$ cat config.mk
export PLATFORM = ihp-sg13g2
export DESIGN_NAME = crc32_fifo_reader_flat
export DESIGN_NICKNAME = d
export VERILOG_FILES = /design/src/rtl/crc32_fifo_reader_if.sv /design/src/rtl/crc32_fifo_reader.sv /design/src/flat_wrapper.sv
export SDC_FILE = /design/constraint.sdc
export NUM_CORES = 1
export LEC_CHECK = 0
export BUFFER_PORTS_ARGS = -buffer_cell sg13g2_buf_2
export CORE_ASPECT_RATIO = 0.7
export CORE_MARGIN = 20
export CORE_UTILIZATION = 50
export CTS_BUF_LIST = sg13g2_buf_4 sg13g2_buf_8 sg13g2_buf_16
export CTS_CLUSTER_DIAMETER = 60
export DETAILED_ROUTE_END_ITERATION = 16
export MAX_ROUTING_LAYER = Metal4
export PLACE_DENSITY = 0.75
export SKIP_CTS_REPAIR_TIMING = 1
export SLEW_MARGIN = 20
export SYNTH_ARGS = -nofsm -noshare
export SYNTH_HDL_FRONTEND = slang
export SYNTH_SLANG_ARGS = --single-unit
$ cat constraint.sdc
create_clock -name clk -period 1 [get_ports clk]
set_input_delay 0.15 -clock clk [delete_from_list [all_inputs] [get_ports clk]]
set_output_delay 0.15 -clock clk [all_outputs]
set_load 0.005 [all_outputs]
$ cat src/rtl/crc32_fifo_reader_if.sv
// Handshake bundle between the CRC32 FIFO reader, its byte FIFO and the register block.
// master: reader side (drives fifo_done, crc_out, busy, byte_count); slave: environment side.
interface crc32_fifo_reader_if;
  logic        en;
  logic        init;
  logic [7:0]  fifo_dout;
  logic [3:0]  fifo_count;
  logic        fifo_done;
  logic [31:0] crc_out;
  logic        busy;
  logic [15:0] byte_count;

  modport master (
    input  en,
    input  init,
    input  fifo_dout,
    input  fifo_count,
    output fifo_done,
    output crc_out,
    output busy,
    output byte_count
  );

  modport slave (
    output en,
    output init,
    output fifo_dout,
    output fifo_count,
    input  fifo_done,
    input  crc_out,
    input  busy,
    input  byte_count
  );
endinterface

$ cat src/rtl/crc32_fifo_reader.sv
// Pops bytes from a FWFT FIFO and folds them bit-serially into a reflected CRC-32.
// Ports: clk, rst_n (sync, active low), bus (en/init/fifo_* in, fifo_done/crc_out/busy/byte_count out).
module crc32_fifo_reader #(
  parameter logic [31:0] POLY   = 32'hEDB88320,
  parameter logic [31:0] INIT   = 32'hFFFFFFFF,
  parameter logic [31:0] XOROUT = 32'hFFFFFFFF
) (
  input logic                 clk,
  input logic                 rst_n,
  crc32_fifo_reader_if.master bus
);

  typedef enum logic {
    IDLE  = 1'b0,
    SHIFT = 1'b1
  } state_t;

  state_t      state;
  logic [31:0] crc_reg;
  logic [7:0]  data_sr;
  logic [2:0]  bit_cnt;
  logic [15:0] cnt;
  logic        done_q;
  logic        fb;

  assign fb = crc_reg[0] ^ data_sr[0];

  always_ff @(posedge clk) begin
    if (!rst_n) begin
      state   <= IDLE;
      crc_reg <= INIT;
      data_sr <= 8'h00;
      bit_cnt <= 3'd0;
      cnt     <= 16'd0;
      done_q  <= 1'b0;
    end else if (bus.init) begin
      // Any byte mid-shift was already popped and is dropped.
      state   <= IDLE;
      crc_reg <= INIT;
      cnt     <= 16'd0;
      done_q  <= 1'b0;
    end else begin
      unique case (state)
        IDLE: begin
          if (bus.en && bus.fifo_count != 4'd0) begin
            data_sr <= bus.fifo_dout;
            bit_cnt <= 3'd0;
            done_q  <= 1'b1;
            state   <= SHIFT;
          end else begin
            done_q  <= 1'b0;
          end
        end
        SHIFT: begin
          done_q  <= 1'b0;
          crc_reg <= (crc_reg >> 1) ^ (fb ? POLY : 32'h0);
          data_sr <= data_sr >> 1;
          bit_cnt <= bit_cnt + 3'd1;
          if (bit_cnt == 3'd7) begin
            cnt   <= cnt + 16'd1;
            state <= IDLE;
          end
        end
        default: state <= IDLE;
      endcase
    end
  end

  assign bus.fifo_done  = done_q;
  assign bus.busy       = (state != IDLE);
  assign bus.crc_out    = crc_reg ^ XOROUT;
  assign bus.byte_count = cnt;

endmodule

$ cat src/flat_wrapper.sv
// flat-port wrapper written by rule: the top's interface ports become plain ports
module crc32_fifo_reader_flat 
#(
  parameter logic [31:0] POLY   = 32'hEDB88320,
  parameter logic [31:0] INIT   = 32'hFFFFFFFF,
  parameter logic [31:0] XOROUT = 32'hFFFFFFFF
)
  (clk, rst_n, bus_en, bus_init, bus_fifo_dout, bus_fifo_count, bus_fifo_done, bus_crc_out, bus_busy, bus_byte_count);
  crc32_fifo_reader_if bus_i ();
  input logic clk;
  input logic rst_n;
  input wire logic [$bits(bus_i.en)-1:0] bus_en;
  input wire logic [$bits(bus_i.init)-1:0] bus_init;
  input wire logic [$bits(bus_i.fifo_dout)-1:0] bus_fifo_dout;
  input wire logic [$bits(bus_i.fifo_count)-1:0] bus_fifo_count;
  output wire logic [$bits(bus_i.fifo_done)-1:0] bus_fifo_done;
  output wire logic [$bits(bus_i.crc_out)-1:0] bus_crc_out;
  output wire logic [$bits(bus_i.busy)-1:0] bus_busy;
  output wire logic [$bits(bus_i.byte_count)-1:0] bus_byte_count;
  assign bus_i.en = bus_en;
  assign bus_i.init = bus_init;
  assign bus_i.fifo_dout = bus_fifo_dout;
  assign bus_i.fifo_count = bus_fifo_count;
  assign bus_fifo_done = bus_i.fifo_done;
  assign bus_crc_out = bus_i.crc_out;
  assign bus_busy = bus_i.busy;
  assign bus_byte_count = bus_i.byte_count;
  crc32_fifo_reader #(.POLY(POLY), .INIT(INIT), .XOROUT(XOROUT)) u_core (.clk(clk), .rst_n(rst_n), .bus(bus_i));
endmodule
**Yosys cells after proc, flatten, opt, wreduce, memory -nomap -nowiden**

Cells that the tools add are included.

- Reductions and logical operators: 5
- Multiplexer cells: 9
- $add $sub $neg: 2
- Equality and inequality tests: 2
- Bitwise operators: 6

Operators by type and width:

| operator | number |
|---|---|
| two-way mux 32 bit | 1 |
| inverter 32 bit | 1 |
| XOR 31 x 32 -> 32 bit | 1 |
| adder 16 x 1 -> 16 bit, second input constant | 1 |
| one-hot mux 8 bit (2 select lines) | 1 |
| two-way mux 8 bit | 1 |
| one-hot mux 3 bit (2 select lines) | 1 |
| one-hot mux 1 bit (2 select lines) | 2 |
| AND reduction 2 bit | 2 |
| nonzero test 4 bit | 1 |
| adder 3 x 1 -> 3 bit, second input constant | 1 |
| equality test 3 bit, second input constant | 1 |
| two-way mux 3 bit | 1 |
| inverter 1 bit | 3 |
| two-way mux 1 bit | 2 |
| inequality test 2 x 1 -> 1 bit, second input constant | 1 |
| OR reduction 2 bit | 1 |
| logical AND 1 bit | 1 |
| XOR 1 bit | 1 |

- Logic and storage cells: 30
- Bits in registers: 61
- Output and inout port bits: 50
- Input bits: 16

**Longest topological paths before layout**

Gate-level depths: netlist of the first run.

- Depth after elaboration: 4
- Depth in mapped cells: 7
- Depth with buffers taken out: 4

**Worst setup path after synthesis of the first run**

Ideal clock, no wire load.

- Path type: register to register
- Start: register u_core.bit_cnt[0]
- End: register u_core.cnt[6], in the netlist u_core.bus.byte_count[6]
- Clock period less this slack: 1043 ps
- Setup time: 126 ps
- Cell stages (with the launch flop): 8
- Data required time: 874 ps
- Path buffers: 3
- Slack: -43 ps
- Arrival: 917 ps
- Path through: dfrbpq_1 and4_1 buf_8 nand3_1 buf_4 buf_8 or3_1 a21oi_1

- Word-level cells in the longest chain between the ends: 2

RTL lines:

| item | RTL line | RTL |
|---|---|---|
| start, declared | crc32_fifo_reader.sv:21 | `logic [2:0] bit_cnt;` |
| start signal, assigned | crc32_fifo_reader.sv:58 | `bit_cnt <= bit_cnt + 3'd1;` |
| equality test 3 bit | crc32_fifo_reader.sv:59 | `if (bit_cnt == 3'd7) begin` |
| AND reduction 2 bit (no source line) | - |  |
| end signal, assigned | crc32_fifo_reader.sv:60 | `cnt <= cnt + 16'd1;` |
| end, declared | crc32_fifo_reader.sv:22 | `logic [15:0] cnt;` |

Every way passes these cells.
A chain may end at the register's enable or synchronous reset.

**Worst setup path after layout of the first run**

- Start: register u_core.cnt[0], in the netlist u_core.bus.byte_count[0]
- End: output port bus_byte_count[0]

RTL lines:

| item | RTL line | RTL |
|---|---|---|
| end, declared | flat_wrapper.sv:19 | `output wire logic [$bits(bus_i.byte_count)-1:0] bus_byte_count;` |

No word-level cell between the ends.

==> results of run 1 <==
==> stage by stage <==
step,setup WS [ns],instances,hold WS (ns)
after floorplan,-0.00504,388,0.241
after global placement,-0.00655,483,0.277
after detailed placement,-0.0610,483,0.281
after CTS,-0.108,513,-0.119
after global routing,-0.0655,530,0.0369
final,-0.0148,530,0.0453
==> critical path, stage by stage, from the launching register on <==
cell and delay, ns:
dfrbpq_2 0.19, buf_8 0.08, buf_8 0.07, buf_8 0.07
==> synth_stat cells, drive strengths merged <==
library cell  instances
nand3                 8
a21oi                19
mux2                 39
inv                  45
or3                   7
or2                   8
xnor2                18
dfrbpq               61
nor4                  2
a21o                  1
nand2                42
buf                  18
nand4                 7
o21ai                23
tiehi                 1
nand3b                1
nand2b                5
nor3                  3
and2                  3
nor2                  9
and4                  5
or4                   1
xor2                  2
==> worst min-delay path by stage <==
stage / start / to / cells after the start
2_1_floorplan: rst_n / u_core.bit_cnt[2] / 2
3_3_place_gp: u_core.data_sr[5] / u_core.data_sr[5] / 2
3_5_place_dp: u_core.data_sr[5] / u_core.data_sr[5] / 2
4_1_cts: rst_n / u_core.data_sr[0] / 3
5_1_grt: bus_fifo_dout[0] / u_core.data_sr[0] / 5
6_report: bus_fifo_dout[5] / u_core.data_sr[5] / 5
==> power breakdown <==
| group | switching (uW) | internal, uW |
|---|---|---|
| logic | 161 | 159 |
| registers | 11.7 | 3170 |
| clock network | 944 | 2480 |
| total | 1120 | 5810 |
==> layer usage <==
layer   part of all wire [%]  GRT usage (%)  wire, um  vias to the layer above
Metal1                     -              -         -                     1454
Metal5                     0              -         0                        -
Metal3                    44           11.1      4920                       47
Metal2                    53           17.4      5990                     1154
Metal4                   2.8              0       310                        0
==> final cells by class <==
type / count / area share, %
inverters: 45 / 3.10
flip-flops and latches: 61 / 36.5
multi-input cells: 203 / 28.3
repair buffers: 130 / 16.9
clock inverters: 13 / 0.858
clock buffers: 17 / 8.97
tie cells: 61 / 5.36
==> kinds of logic after synthesis <==
kind of cell,synth area share [%]
AO/OA/AOI/OAI,6.87
XOR/XNOR,5.06
buffers and inverters,7.53
flip-flops,52.1
multiplexers,12.3
other,0.127
AND/OR/NAND/NOR,15.9
==> qor.yml, run 1 <==
finalWirelength_mm: 11.2
grt_pass1_vias: 2774
period_share_pct: 101
largest_register_ffs: 32
drt-initial-drc-count: 96
vias_per_cell: 5.01
endpoint: "bus_byte_count[0]"
ys_types: 27
crit_start: "u_core.bus.byte_count[0]"
netlist_area_um2: 5730
synth_seq_cells: 61
criticalPathCategory: "reg -> out"
die_w_um: 168
io_pins: 66
syn_avg_cell_area_um2: 17.5
maxSlewViolCount: 0
grtUsageTotal_pct: 9.69
max_freq_mhz: 985
fill_cells: 419
synth_top_cell_by_area: "dfrbpq_1"
setup_violations: 1
endpoint_kind: "output pin"
wl_per_cell_um: 21.2
reg2reg_slack_ns: 0
h-tree-depth: 4
violations: "fanout limit, setup timing"
dp_hpwl_mm: 7.83
ys_seq_area_share_pct: 52.1
synthTopCellsByArea: "dfrbpq_1 52%, mux2_1 12%, nand2_1 5.3%"
reg2reg_from: "u_core.bus.byte_count[1]"
r2r_end: "u_core.bus.byte_count[12]"
rsz0062_at_grt: "true"
worst_ir_drop_vdd_uv: 13200
final_common_cell: "buf_2"
yosysWarnings: 1
cp.required_ns: 0.85
n_tap_cell: 0
syn_to_final_growth_pct: 44.0
cts_tree: "done"
fin_nets: 535
hold_viol: 0
clock_skew_ns: 0.00479
worstPathMaxFanout: 3
tightest_slew_ns: 0.330
placed_cell_area_um2: 6970
netlist.area_leader.share_pct: 52.1
cts_buffer_depth: 2
ant_nets: 0
dieArea_um2: 21800
antenna_found_initial: 0
drive_above_1_share_pct: 25.7
min_path_type: "in -> reg"
first_pass_iters: 4
reg2reg_depth: 6
fin_ws_ns: -0.0148
period_needed_ns: 1.01
power_leakage_uw: 0.223
grt_pass1_wl_mm: 16.7
n_antenna_cell: 0
multi_input_area_um2: 2330
max-slew-margin-rel_pct: 86.8
synthCells: 328
cap_violations: 0
path_clk_slew_ns: 0.03
rows: 22
vias: 2655
seq_area_um2: 3010
utilization_pct: 77.7
grt_overflow: 0
fp.dieH_um: 130
final_area_um2: 8250
total_power_uw: 6930
start_kind: "flip-flop"
io_buffers: 65
arrival_ns: 0.86
initial_utilization_pct: 54.0
drv_fanout: 1
layout_common_cells: "71 x buf_2, 61 x tiehi, 52 x inv_1"
drc_errors: 0
place_congestion: 0.648
core_um2: 10600
power_density_nw_per_um2: 840
grt_max_degree: 17
status: "finished with violations"
insertion_delay_ns: 0.46
cts_root_buf: "buf_4"
setup_tns_ns: -0.0148
cts.sinks: 61
cts_made_buffers: 17
No activity file was read; power rests on OpenSTA's default activity.
==> run 2: changes to the inputs <==
==> constraint.sdc (replaced) <==
create_clock -name clk -period 0.9 [get_ports clk]
set_input_delay 0.135 -clock clk [delete_from_list [all_inputs] [get_ports clk]]
set_output_delay 0.135 -clock clk [all_outputs]
set_load 0.005 [all_outputs]
==> qor.yml, run 2 (same netlist as run 1, synthesis figures left out) <==
worstPathMaxFanout: 7  # +4
n_antenna_cell: 0  # unchanged
max_freq_mhz: 806
cts_made_buffers: 17  # unchanged
grt_overflow: 0  # unchanged
core_um2: 10600  # unchanged
drive_above_1_share_pct: 31.4  # +5.7 points
cp.required_ns: 1.23  # +0.38 ns
antenna_found_initial: 0  # unchanged
placed_cell_area_um2: 7230  # +3.7%
grt_pass1_vias: 2929  # +5.6%
reg2reg_depth: 7  # +1
hp-start: "bus_fifo_dout[5]"
max-slew-margin-rel_pct: 86.8  # about the same
fp.dieH_um: 130  # unchanged
drv_fanout: 1  # unchanged
vias: 3499  # +32%
rsz0062_at_grt: "true"
clock_skew_ns: 0.00973  # +0.00494 ns
status: "finished with violations"
cap_violations: 0  # unchanged
grt_max_degree: 17  # unchanged
power_density_nw_per_um2: 836  # -0.39%
n_tap_cell: 0  # unchanged
drt-initial-drc-count: 224  # +130%
drc_errors: 0  # unchanged
whs_path_depth: 5  # unchanged
cts_root_buf: "buf_4"
cts.sinks: 61  # unchanged
cts_tree: "done"
wl_per_cell_um: 28.0  # +32%
rows: 22  # unchanged
grtUsageTotal_pct: 10.5  # +0.77 points
fin_nets: 618  # +16%
dieArea_um2: 21800  # unchanged
endpoint_kind: "flip-flop"
utilization_pct: 88.7  # +11 points
worst_ir_drop_vdd_uv: 11200  # -15%
first_pass_iters: 4  # unchanged
final_area_um2: 9410  # +14%
finalWirelength_mm: 17.2  # +53%
io_pins: 66  # unchanged
criticalPathCategory: "reg -> reg"
place_congestion: 0.628  # -3.1%
reg2reg_slack_ns: -0.34  # -0.34 ns
hold_end: "u_core.data_sr[5]"
min_path_type: "in -> reg"
fill_cells: 294  # -30%
maxSlewViolCount: 0  # unchanged
h-tree-depth: 4  # unchanged
grt.metal4_usage_pct: 0.484  # +0.48 points
violations: "fanout limit, setup timing"
insertion_delay_ns: 0.46  # about the same
r2r_end: "u_core.bus.byte_count[5]"
hold_viol: 0  # unchanged
fin_ws_ns: -0.341  # -0.326 ns
io_buffers: 65  # unchanged
initial_utilization_pct: 54.0  # unchanged
power_leakage_uw: 0.187  # -16%
ant_nets: 0  # unchanged
grt_pass1_wl_mm: 18.1  # +8.1%
use_metal2_pct: 18.8  # +1.4 points
hold_ws_ns: 0.0408  # -0.00457 ns
syn_to_final_growth_pct: 64.3
vias_per_cell: 5.69  # +14%
layout_common_cells: "99 x buf_1, 67 x buf_2, 61 x tiehi"
period_share_pct: 138
use_metal3_pct: 11.7  # +0.56 points
cts_buffer_depth: 2  # unchanged
reg2reg_from: "u_core.bus.byte_count[2]"
start_kind: "flip-flop"
path_clk_slew_ns: 0.04  # about the same
largest_register_ffs: 32  # unchanged
die_w_um: 168  # unchanged
period_needed_ns: 1.24
arrival_ns: 1.57  # +0.71 ns
dp_hpwl_mm: 8.62  # +10%
tightest_slew_ns: 0.330  # +0.0000925 ns
setup_tns_ns: -4.94  # -4.92 ns
setup_violations: 63  # +62
top_usage_layer: "Metal2"
final_common_cell: "buf_1"
==> run 2: critical path: stages, from the launching register on <==
cell and delay, ns:
dfrbpq_2 0.21, buf_1 0.09, and4_1 0.18, nand3_1 0.16, buf_2 0.16, buf_1 0.10, xnor2_1 0.14, nor2_1 0.08
==> run 2: cell type report <==
class | count | area, um2 | area share, %
clock buffer | 17 | 740 | 7.86
clock inverter | 15 | 81.6 | 0.867
inverter | 45 | 310 | 3.30
multi-input combinational | 203 | 2360 | 25.1
sequential | 61 | 3030 | 32.1
tie | 61 | 443 | 4.70
timing repair buffer | 213 | 2450 | 26.1
==> run 2: how the worst max path moves through the flow <==
stage	from	endpoint	slack (ns)	cells after the start
after floorplan	u_core.bit_cnt[1]	u_core.bus.byte_count[6]	-0.10	7
after global placement	u_core.bus.busy	u_core.data_sr[4]	-0.07	6
after detailed placement	u_core.bit_cnt[1]	u_core.bus.byte_count[8]	-0.11	5
after CTS	u_core.bus.byte_count[2]	bus_byte_count[2]	-0.23	4
after global routing	u_core.bus.byte_count[2]	u_core.bus.byte_count[5]	-0.39	7
final	u_core.bus.byte_count[2]	u_core.bus.byte_count[5]	-0.34	7
==> run 2: layer usage <==
metal / up-vias / wire length (um)
Metal4: 0 / 1540
Metal2: 1668 / 9180
Metal5: - / 0
Metal1: 1625 / -
Metal3: 206 / 6480
==> run 2: report_power, final <==
| part | switching [uW] | internal [uW] |
|---|---|---|
| Combinational | 230 | 229 |
| Sequential | 21.3 | 3530 |
| Clock | 1100 | 2760 |
==> run 2: through the flow <==
step	power [uW]	instances	setup slack (ns)
finish	7880	615	-0.341
global route	8080	615	-0.387
CTS	7740	537	-0.232
detailed placement	3920	505	-0.115
global placement	3910	505	-0.0713
floorplan	3790	388	-0.105
